File: src/rtl/thermo_vote_sequencer_if.sv
// ---------------------------------------------------------------------------
// thermo_vote_sequencer_if
// Groups the sample input stream and the vote result stream of the
// thermometer vote sequencer into one bundle.
//
// Signals:
//   in_valid  producer -> sequencer   sample valid
//   in_ready  sequencer -> producer   sample can be accepted this cycle
//   in_data   producer -> sequencer   W-bit thermometer-coded sample
//   out_valid sequencer -> consumer   vote result valid
//   out_ready consumer -> sequencer   consumer accepts result
//   out_data  sequencer -> consumer   W-bit voted thermometer code
//   out_err   sequencer -> consumer   batch contained an illegal sample
//
// Modports:
//   master  the environment side (producer + consumer)
//   slave   the sequencer side
// ---------------------------------------------------------------------------
interface thermo_vote_sequencer_if #(
  parameter int W = 15
);

  logic         in_valid;
  logic         in_ready;
  logic [W-1:0] in_data;
  logic         out_valid;
  logic         out_ready;
  logic [W-1:0] out_data;
  logic         out_err;

  modport master (
    output in_valid, in_data, out_ready,
    input  in_ready, out_valid, out_data, out_err
  );

  modport slave (
    input  in_valid, in_data, out_ready,
    output in_ready, out_valid, out_data, out_err
  );

endinterface

File: src/rtl/thermo_vote_sequencer.sv
// ---------------------------------------------------------------------------
// thermo_vote_sequencer
// Collects four thermometer-coded samples from a valid/ready stream, then
// produces the per-bit threshold vote (bit i is 1 when at least THRESH of
// the four samples have bit i set) and holds it on a valid/ready output
// until the consumer takes it.
//
// Parameters:
//   W       sample width in bits
//   THRESH  minimum number of set bits out of 4 for an output bit to be 1
//   CNT_W   width of the delivered-vote counter
//
// Ports:
//   clk       clock, all state on the rising edge
//   rst_n     asynchronous active-low reset
//   flush     synchronous abort of the current batch / pending result
//   bus       slave side of thermo_vote_sequencer_if (both streams)
//   vote_cnt  results accepted downstream since reset, wraps
//
// Build option:
//   THERMO_CHECK_EN  when defined, every accepted sample is checked for
//                    legal thermometer form (0..01..1) and out_err reports
//                    a sticky per-batch error; when undefined out_err is 0.
// ---------------------------------------------------------------------------
module thermo_vote_sequencer #(
  parameter int W      = 15,
  parameter int THRESH = 3,
  parameter int CNT_W  = 8
) (
  input  logic                  clk,
  input  logic                  rst_n,
  input  logic                  flush,
  thermo_vote_sequencer_if.slave bus,
  output logic [CNT_W-1:0]      vote_cnt
);

  typedef enum logic [1:0] {
    COLLECT = 2'd0,
    VOTE    = 2'd1,
    HOLD    = 2'd2
  } state_e;

  state_e           state_q, state_d;
  logic [1:0]       slotCnt_q, slotCnt_d;
  logic [W-1:0]     slot_q [4];
  logic [W-1:0]     slot_d [4];
  logic [W-1:0]     outData_q, outData_d;
  logic [CNT_W-1:0] voteCnt_q, voteCnt_d;
  logic [W-1:0]     voteBits;
  logic             inReady;
  logic             accept;

  // Ready is gated with rst_n so the producer never sees a ready while the
  // block is held in reset, even though the reset state is COLLECT.
  assign inReady       = rst_n && (state_q == COLLECT);
  assign accept        = bus.in_valid && inReady;
  assign bus.in_ready  = inReady;
  assign bus.out_valid = (state_q == HOLD);
  assign bus.out_data  = outData_q;
  assign vote_cnt      = voteCnt_q;

  // Per-bit tally of the four buffered samples compared against THRESH.
  always_comb begin
    voteBits = '0;
    for (int i = 0; i < W; i++) begin
      logic [2:0] tally;
      tally = {2'b00, slot_q[0][i]} + {2'b00, slot_q[1][i]}
            + {2'b00, slot_q[2][i]} + {2'b00, slot_q[3][i]};
      voteBits[i] = (tally >= 3'(THRESH));
    end
  end

  // Next-state logic. Flush overrides everything: it drops any sample
  // transfer and any result handshake in the same cycle, but leaves the
  // last result and the delivered counter alone.
  always_comb begin
    state_d   = state_q;
    slotCnt_d = slotCnt_q;
    slot_d    = slot_q;
    outData_d = outData_q;
    voteCnt_d = voteCnt_q;
    if (flush) begin
      state_d   = COLLECT;
      slotCnt_d = 2'd0;
    end else begin
      case (state_q)
        COLLECT: begin
          if (accept) begin
            slot_d[slotCnt_q] = bus.in_data;
            slotCnt_d         = slotCnt_q + 2'd1;
            if (slotCnt_q == 2'd3) begin
              slotCnt_d = 2'd0;
              state_d   = VOTE;
            end
          end
        end
        VOTE: begin
          outData_d = voteBits;
          state_d   = HOLD;
        end
        HOLD: begin
          if (bus.out_ready) begin
            voteCnt_d = voteCnt_q + CNT_W'(1);
            state_d   = COLLECT;
          end
        end
        default: begin
          state_d   = COLLECT;
          slotCnt_d = 2'd0;
        end
      endcase
    end
  end

  // State registers; reset returns everything to an empty, idle block.
  always_ff @(posedge clk or negedge rst_n) begin
    if (!rst_n) begin
      state_q   <= COLLECT;
      slotCnt_q <= 2'd0;
      for (int k = 0; k < 4; k++) slot_q[k] <= '0;
      outData_q <= '0;
      voteCnt_q <= '0;
    end else begin
      state_q   <= state_d;
      slotCnt_q <= slotCnt_d;
      for (int k = 0; k < 4; k++) slot_q[k] <= slot_d[k];
      outData_q <= outData_d;
      voteCnt_q <= voteCnt_d;
    end
  end

`ifdef THERMO_CHECK_EN
  logic         errSticky_q, errSticky_d;
  logic         outErr_q, outErr_d;
  logic [W-1:0] dataPlusOne;
  logic         sampleIllegal;

  // A legal thermometer code x has no bit shared with x+1 (all-ones wraps
  // to zero, so it is legal too).
  assign dataPlusOne   = bus.in_data + W'(1);
  assign sampleIllegal = |(bus.in_data & dataPlusOne);
  assign bus.out_err   = outErr_q;

  // Sticky error restarts with the first sample of a batch and is latched
  // into the result alongside the vote.
  always_comb begin
    errSticky_d = errSticky_q;
    outErr_d    = outErr_q;
    if (flush) begin
      errSticky_d = 1'b0;
    end else if (state_q == COLLECT && accept) begin
      errSticky_d = ((slotCnt_q == 2'd0) ? 1'b0 : errSticky_q) | sampleIllegal;
    end else if (state_q == VOTE) begin
      outErr_d = errSticky_q;
    end
  end

  // Error registers share the reset behaviour of the main datapath.
  always_ff @(posedge clk or negedge rst_n) begin
    if (!rst_n) begin
      errSticky_q <= 1'b0;
      outErr_q    <= 1'b0;
    end else begin
      errSticky_q <= errSticky_d;
      outErr_q    <= outErr_d;
    end
  end
`else
  assign bus.out_err = 1'b0;
`endif

endmodule
File: src/flat_wrapper.sv
// flat-port wrapper written by rule: the top's interface ports become plain ports
module thermo_vote_sequencer_flat 
#(
  parameter int W      = 15,
  parameter int THRESH = 3,
  parameter int CNT_W  = 8
)
  (clk, rst_n, flush, vote_cnt, bus_in_valid, bus_in_data, bus_out_ready, bus_in_ready, bus_out_valid, bus_out_data, bus_out_err);
  thermo_vote_sequencer_if #(.W(W)) bus_i ();
  input  logic clk;
  input  logic rst_n;
  input  logic flush;
  output logic [CNT_W-1:0] vote_cnt;
  input wire logic [$bits(bus_i.in_valid)-1:0] bus_in_valid;
  input wire logic [$bits(bus_i.in_data)-1:0] bus_in_data;
  input wire logic [$bits(bus_i.out_ready)-1:0] bus_out_ready;
  output wire logic [$bits(bus_i.in_ready)-1:0] bus_in_ready;
  output wire logic [$bits(bus_i.out_valid)-1:0] bus_out_valid;
  output wire logic [$bits(bus_i.out_data)-1:0] bus_out_data;
  output wire logic [$bits(bus_i.out_err)-1:0] bus_out_err;
  assign bus_i.in_valid = bus_in_valid;
  assign bus_i.in_data = bus_in_data;
  assign bus_i.out_ready = bus_out_ready;
  assign bus_in_ready = bus_i.in_ready;
  assign bus_out_valid = bus_i.out_valid;
  assign bus_out_data = bus_i.out_data;
  assign bus_out_err = bus_i.out_err;
  thermo_vote_sequencer #(.W(W), .THRESH(THRESH), .CNT_W(CNT_W)) u_core (.clk(clk), .rst_n(rst_n), .flush(flush), .bus(bus_i), .vote_cnt(vote_cnt));
endmodule
File: config.mk
export PLATFORM = ihp-sg13g2
export DESIGN_NAME = thermo_vote_sequencer_flat
export DESIGN_NICKNAME = d
export VERILOG_FILES = /design/src/rtl/thermo_vote_sequencer_if.sv /design/src/rtl/thermo_vote_sequencer.sv /design/src/flat_wrapper.sv
export SDC_FILE = /design/constraint.sdc
export NUM_CORES = 1
export LEC_CHECK = 0
export ABC_AREA = 0
export BUFFER_PORTS_ARGS = -buffer_cell sg13g2_buf_2
export CORE_MARGIN = 20
export CORE_UTILIZATION = 55
export CTS_BUF_LIST = sg13g2_buf_2 sg13g2_buf_4 sg13g2_buf_8
export CTS_CLUSTER_SIZE = 7
export DETAILED_ROUTE_END_ITERATION = 7
export GPL_TIMING_DRIVEN = 0
export PLACE_DENSITY = 0.79
export RECOVER_POWER = 100
export SLEW_MARGIN = 5
export SYNTH_ARGS = -nofsm -noshare
export SYNTH_HDL_FRONTEND = slang
export SYNTH_SLANG_ARGS = --single-unit
File: constraint.sdc
create_clock -name clk -period 2.9 [get_ports clk]
set_input_delay 0.58 -clock clk [delete_from_list [all_inputs] [get_ports clk]]
set_output_delay 0.58 -clock clk [all_outputs]
set_load 0.03 [all_outputs]
==> metrics.md <==
| Metric | Value |
|---|---|
| Run status | finished, violations left |
| Failing checks | fanout limit |
| Vias in the first global route | 2647 |
| WL/cell | 28.9 microns |
| Distinct cells, synth | 28 |
| Setup crit end kind | output pin |
| FF/Latch Area | 4260 sq um |
| Core area | 12300 sq um |
| Design area | 7850 sq um |
| CTS tree | built |
| Multi-input logic area | 2430 sq um |
| Clk slew on worst S/H paths | 0.03 ns |
| Slew headroom | 87.4% |
| Metal2 wire length | 6.39 mm |
| Post-Synthesis Mean Instance Area | 23.5 sq um |
| Sequential share of the synthesized area | 60.8% |
| Share of cells above drive strength 1 | 12.8% |
| CP arrival | 1.60 ns |
| Clk buf depth | 2 |
| Unrepaired setup endpoints after global routing | false |
| CTS Buf Count | 17 |
| Worst hold endpoint | u_core.vote_cnt[7] |
| Area grow syn2layout | 12.1% |
| Critical Path Source Type | input port |
| Hold path cells | 1 |
| Vias/cell | 6.39 |
| Synth Instances | 298 |
| Stages on worst setup path | 6 |
| Critical path class | input port to output pin |
| Final hold vios | 0 |
| HP Start | u_core.vote_cnt[7] |
| Leak | 330 nW |
| GPL Wtd Cong | 0.496 |
| Global route overflow | 0 |
| Setup violations, final | 0 |
| Antenna viol nets, final | 0 |
| Initial antenna violation count | 0 |
| Clock Tree Root | buf_4 |
| Power density over cell area | 359 nW/um^2 |
| Final Max Tran Viols | 0 |
| CP dominant cell by count | buf_1 |
| Mapped cell area | 7010 sq um |
| Worst path top cell family by delay | buffers and inverters |
| Ant. Diodes | 0 |
| F_max | 0.460 GHz |
| Peak VDD IR | 0.00332 V |
| Post-Syn Nets | 318 |
| Worst slew pin tran | 0.316 ns |
| # port buffers | 44 |
| Final nets | 404 |
| Yosys warns | 1 |
| Cts-stage hold buffer count | 0 |
| DR WL Metal3 | 4.77 mm |
| Primary FF master, synth | dfrbpq_1 |
| Worst R2R Start | u_core.state_q[0] |
| Placed inst area | 7570 sq um |
| CP Max Fanout | 8 |
| Final Power | 2.82 mW |
| # DRC | 0 |
| Post-CTS sizing | 0 |
| Number of cells on the worst reg-to-reg path | 6 |
| DIE AREA | 23400 sq um |
| Worst min path class | register to register |
| WP buf/inv | 5 |
| Metal4 wire length | 149 microns |
| Pin count of the biggest net entering global routing | 17 |
| Worst-Skew Late Latency | 0.33 ns |
| Clock skew | 0.00365 ns |
| Crit path from | rst_n |
| Reg2reg setup slack | 1.29 ns |
| Crit-path slowest cell | nor3_1 |
| GRT Util Overall | 6.89% |
| Die H | 153 microns |
| Pins over their fanout limit | 1 |
| Drt total wl | 11.3 mm |
| Horiz. Die Dim | 153 microns |
| CTS sink cnt | 87 |
| I/O pins | 46 |
| Pre-antenna DRT Iters | 4 |
| First-pass GRT wire length | 18.0 mm |
| Crit share post-route | 75.0% |
| Tap cell count | 0 |
| Setup bufs post-CTS | 0 |
| Setup_tns | 0 ns |
| Rows | 29 |
| Crit-path cells | buf_1 > buf_1 > buf_1 > inv_2 > nor3_1 > buf_1 |
| HPWL Detailed | 8.39 mm |
| RR Endpoint | u_core.slot_q[50] |
| Min Tclk post-route | 2.18 ns |
| H-tree depth | 4 |
| FILL cells | 581 |
| Max Cap Violations | 0 |
| Initial DRC count | 118 |
| Seq cells post-synth | 87 |
| Initial core utilization | 56.9% |
| WP data required | 2.32 ns |
| CP peak stage delay | 0.26 ns |
| Vias | 2500 |
routing by layer:
layer	vias to the layer above	GRT usage (%)	part of all wire, %
Metal5	-	0	0
Metal2	1153	18.5	57
Metal4	0	0	1.3
Metal1	1310	-	-
Metal3	37	10.1	42
how the worst max path moves through the flow:
stage / end / slack, ns
global placement: bus_in_ready / 0.38
detailed placement: u_core.slot_q[45] / 0.72
floorplan: u_core.slot_q[25] / 1.43
global route: u_core.slot_q[21] / 0.60
finish: bus_in_ready / 0.72
CTS: bus_in_ready / 0.90
metrics by stage:
| step | setup slack (ns) | hold WS [ns] | util [%] | instances |
|---|---|---|---|---|
| final | 0.724 | 0.283 | 63.8 | 391 |
| after global routing | 0.604 | 0.292 | 63.8 | 391 |
| after CTS | 0.902 | 0.287 | 65.1 | 391 |
| after detailed placement | 0.724 | 0.274 | 61.5 | 365 |
| after global placement | 0.380 | 0.271 | 60.1 | 342 |
| after floorplan | 1.43 | 0.300 | - | 298 |
logic make-up after synthesis:
logic type | after synthesis | share of synthesized area (%)
XOR/XNOR | 8 | 1.66
other | 1 | 0.104
buffers and inverters | 17 | 4.25
AO/OA/AOI/OAI | 50 | 7.68
multiplexers | 60 | 15.9
AND/OR/NAND/NOR | 75 | 9.61
flip-flops | 87 | 60.8
synthesized netlist by cell type, types with 2 or more instances:
cell type | instances | area [sq um]
dfrbpq_1 | 87 | 4260
mux2_1 | 48 | 871
a21oi_1 | 18 | 163
nor2_1 | 18 | 131
a21o_1 | 16 | 203
a22oi_1 | 15 | 163
and2_1 | 15 | 136
or2_1 | 15 | 136
mux2_2 | 12 | 240
nand4_1 | 8 | 87.1
xnor2_1 | 6 | 87.1
buf_1 | 4 | 29.0
buf_16 | 4 | 181
buf_4 | 4 | 58.1
inv_1 | 4 | 21.8
nand2_1 | 4 | 29.0
nand3_1 | 4 | 36.3
nand2b_1 | 3 | 27.2
nor2b_1 | 3 | 27.2
xor2_1 | 2 | 29.0
registers in the layout, indices dropped and copies added (netlist names):
name and count:
u_core.bus.out_data 15, u_core.state_q 2, u_core.slotCnt_q 2, u_core.slot_q 60, u_core.vote_cnt 8
final cells by class:
| class | count | area share [%] |
|---|---|---|
| repair buffers | 67 | 6.61 |
| clock buffers | 17 | 4.99 |
| flip-flops and latches | 87 | 54.3 |
| plain buffers | 12 | 2.08 |
| clock inverters | 9 | 0.624 |
| tie cells | 1 | 0.0924 |
| multi-input cells | 193 | 31.0 |
| inverters | 5 | 0.370 |
placed cells by master (no fill, tap or decap), types with 3 or more instances in the layout:
| master | Yosys | layout |
|---|---|---|
| a21o_1 | 16 | 16 |
| buf_1 | 4 | 59 |
| nand2b_1 | 3 | 3 |
| mux2_2 | 12 | 12 |
| xnor2_1 | 6 | 6 |
| and2_1 | 15 | 15 |
| inv_1 | 4 | 13 |
| mux2_1 | 48 | 48 |
| or2_1 | 15 | 15 |
| a21oi_1 | 18 | 18 |
| nor2_1 | 18 | 18 |
| nand3_1 | 4 | 4 |
| nor2b_1 | 3 | 3 |
| nand2_1 | 4 | 4 |
| a22oi_1 | 15 | 15 |
| nand4_1 | 8 | 8 |
| dfrbpq_1 | 87 | 87 |
| buf_8 | 0 | 16 |
| buf_2 | 0 | 18 |
power breakdown:
group	switching (mW)	internal (mW)	total (mW)
clock network	0.302	0.425	0.727
logic	0.0875	0.127	0.215
registers	0.0660	1.81	1.88
Power figures use the tool's default switching activity.
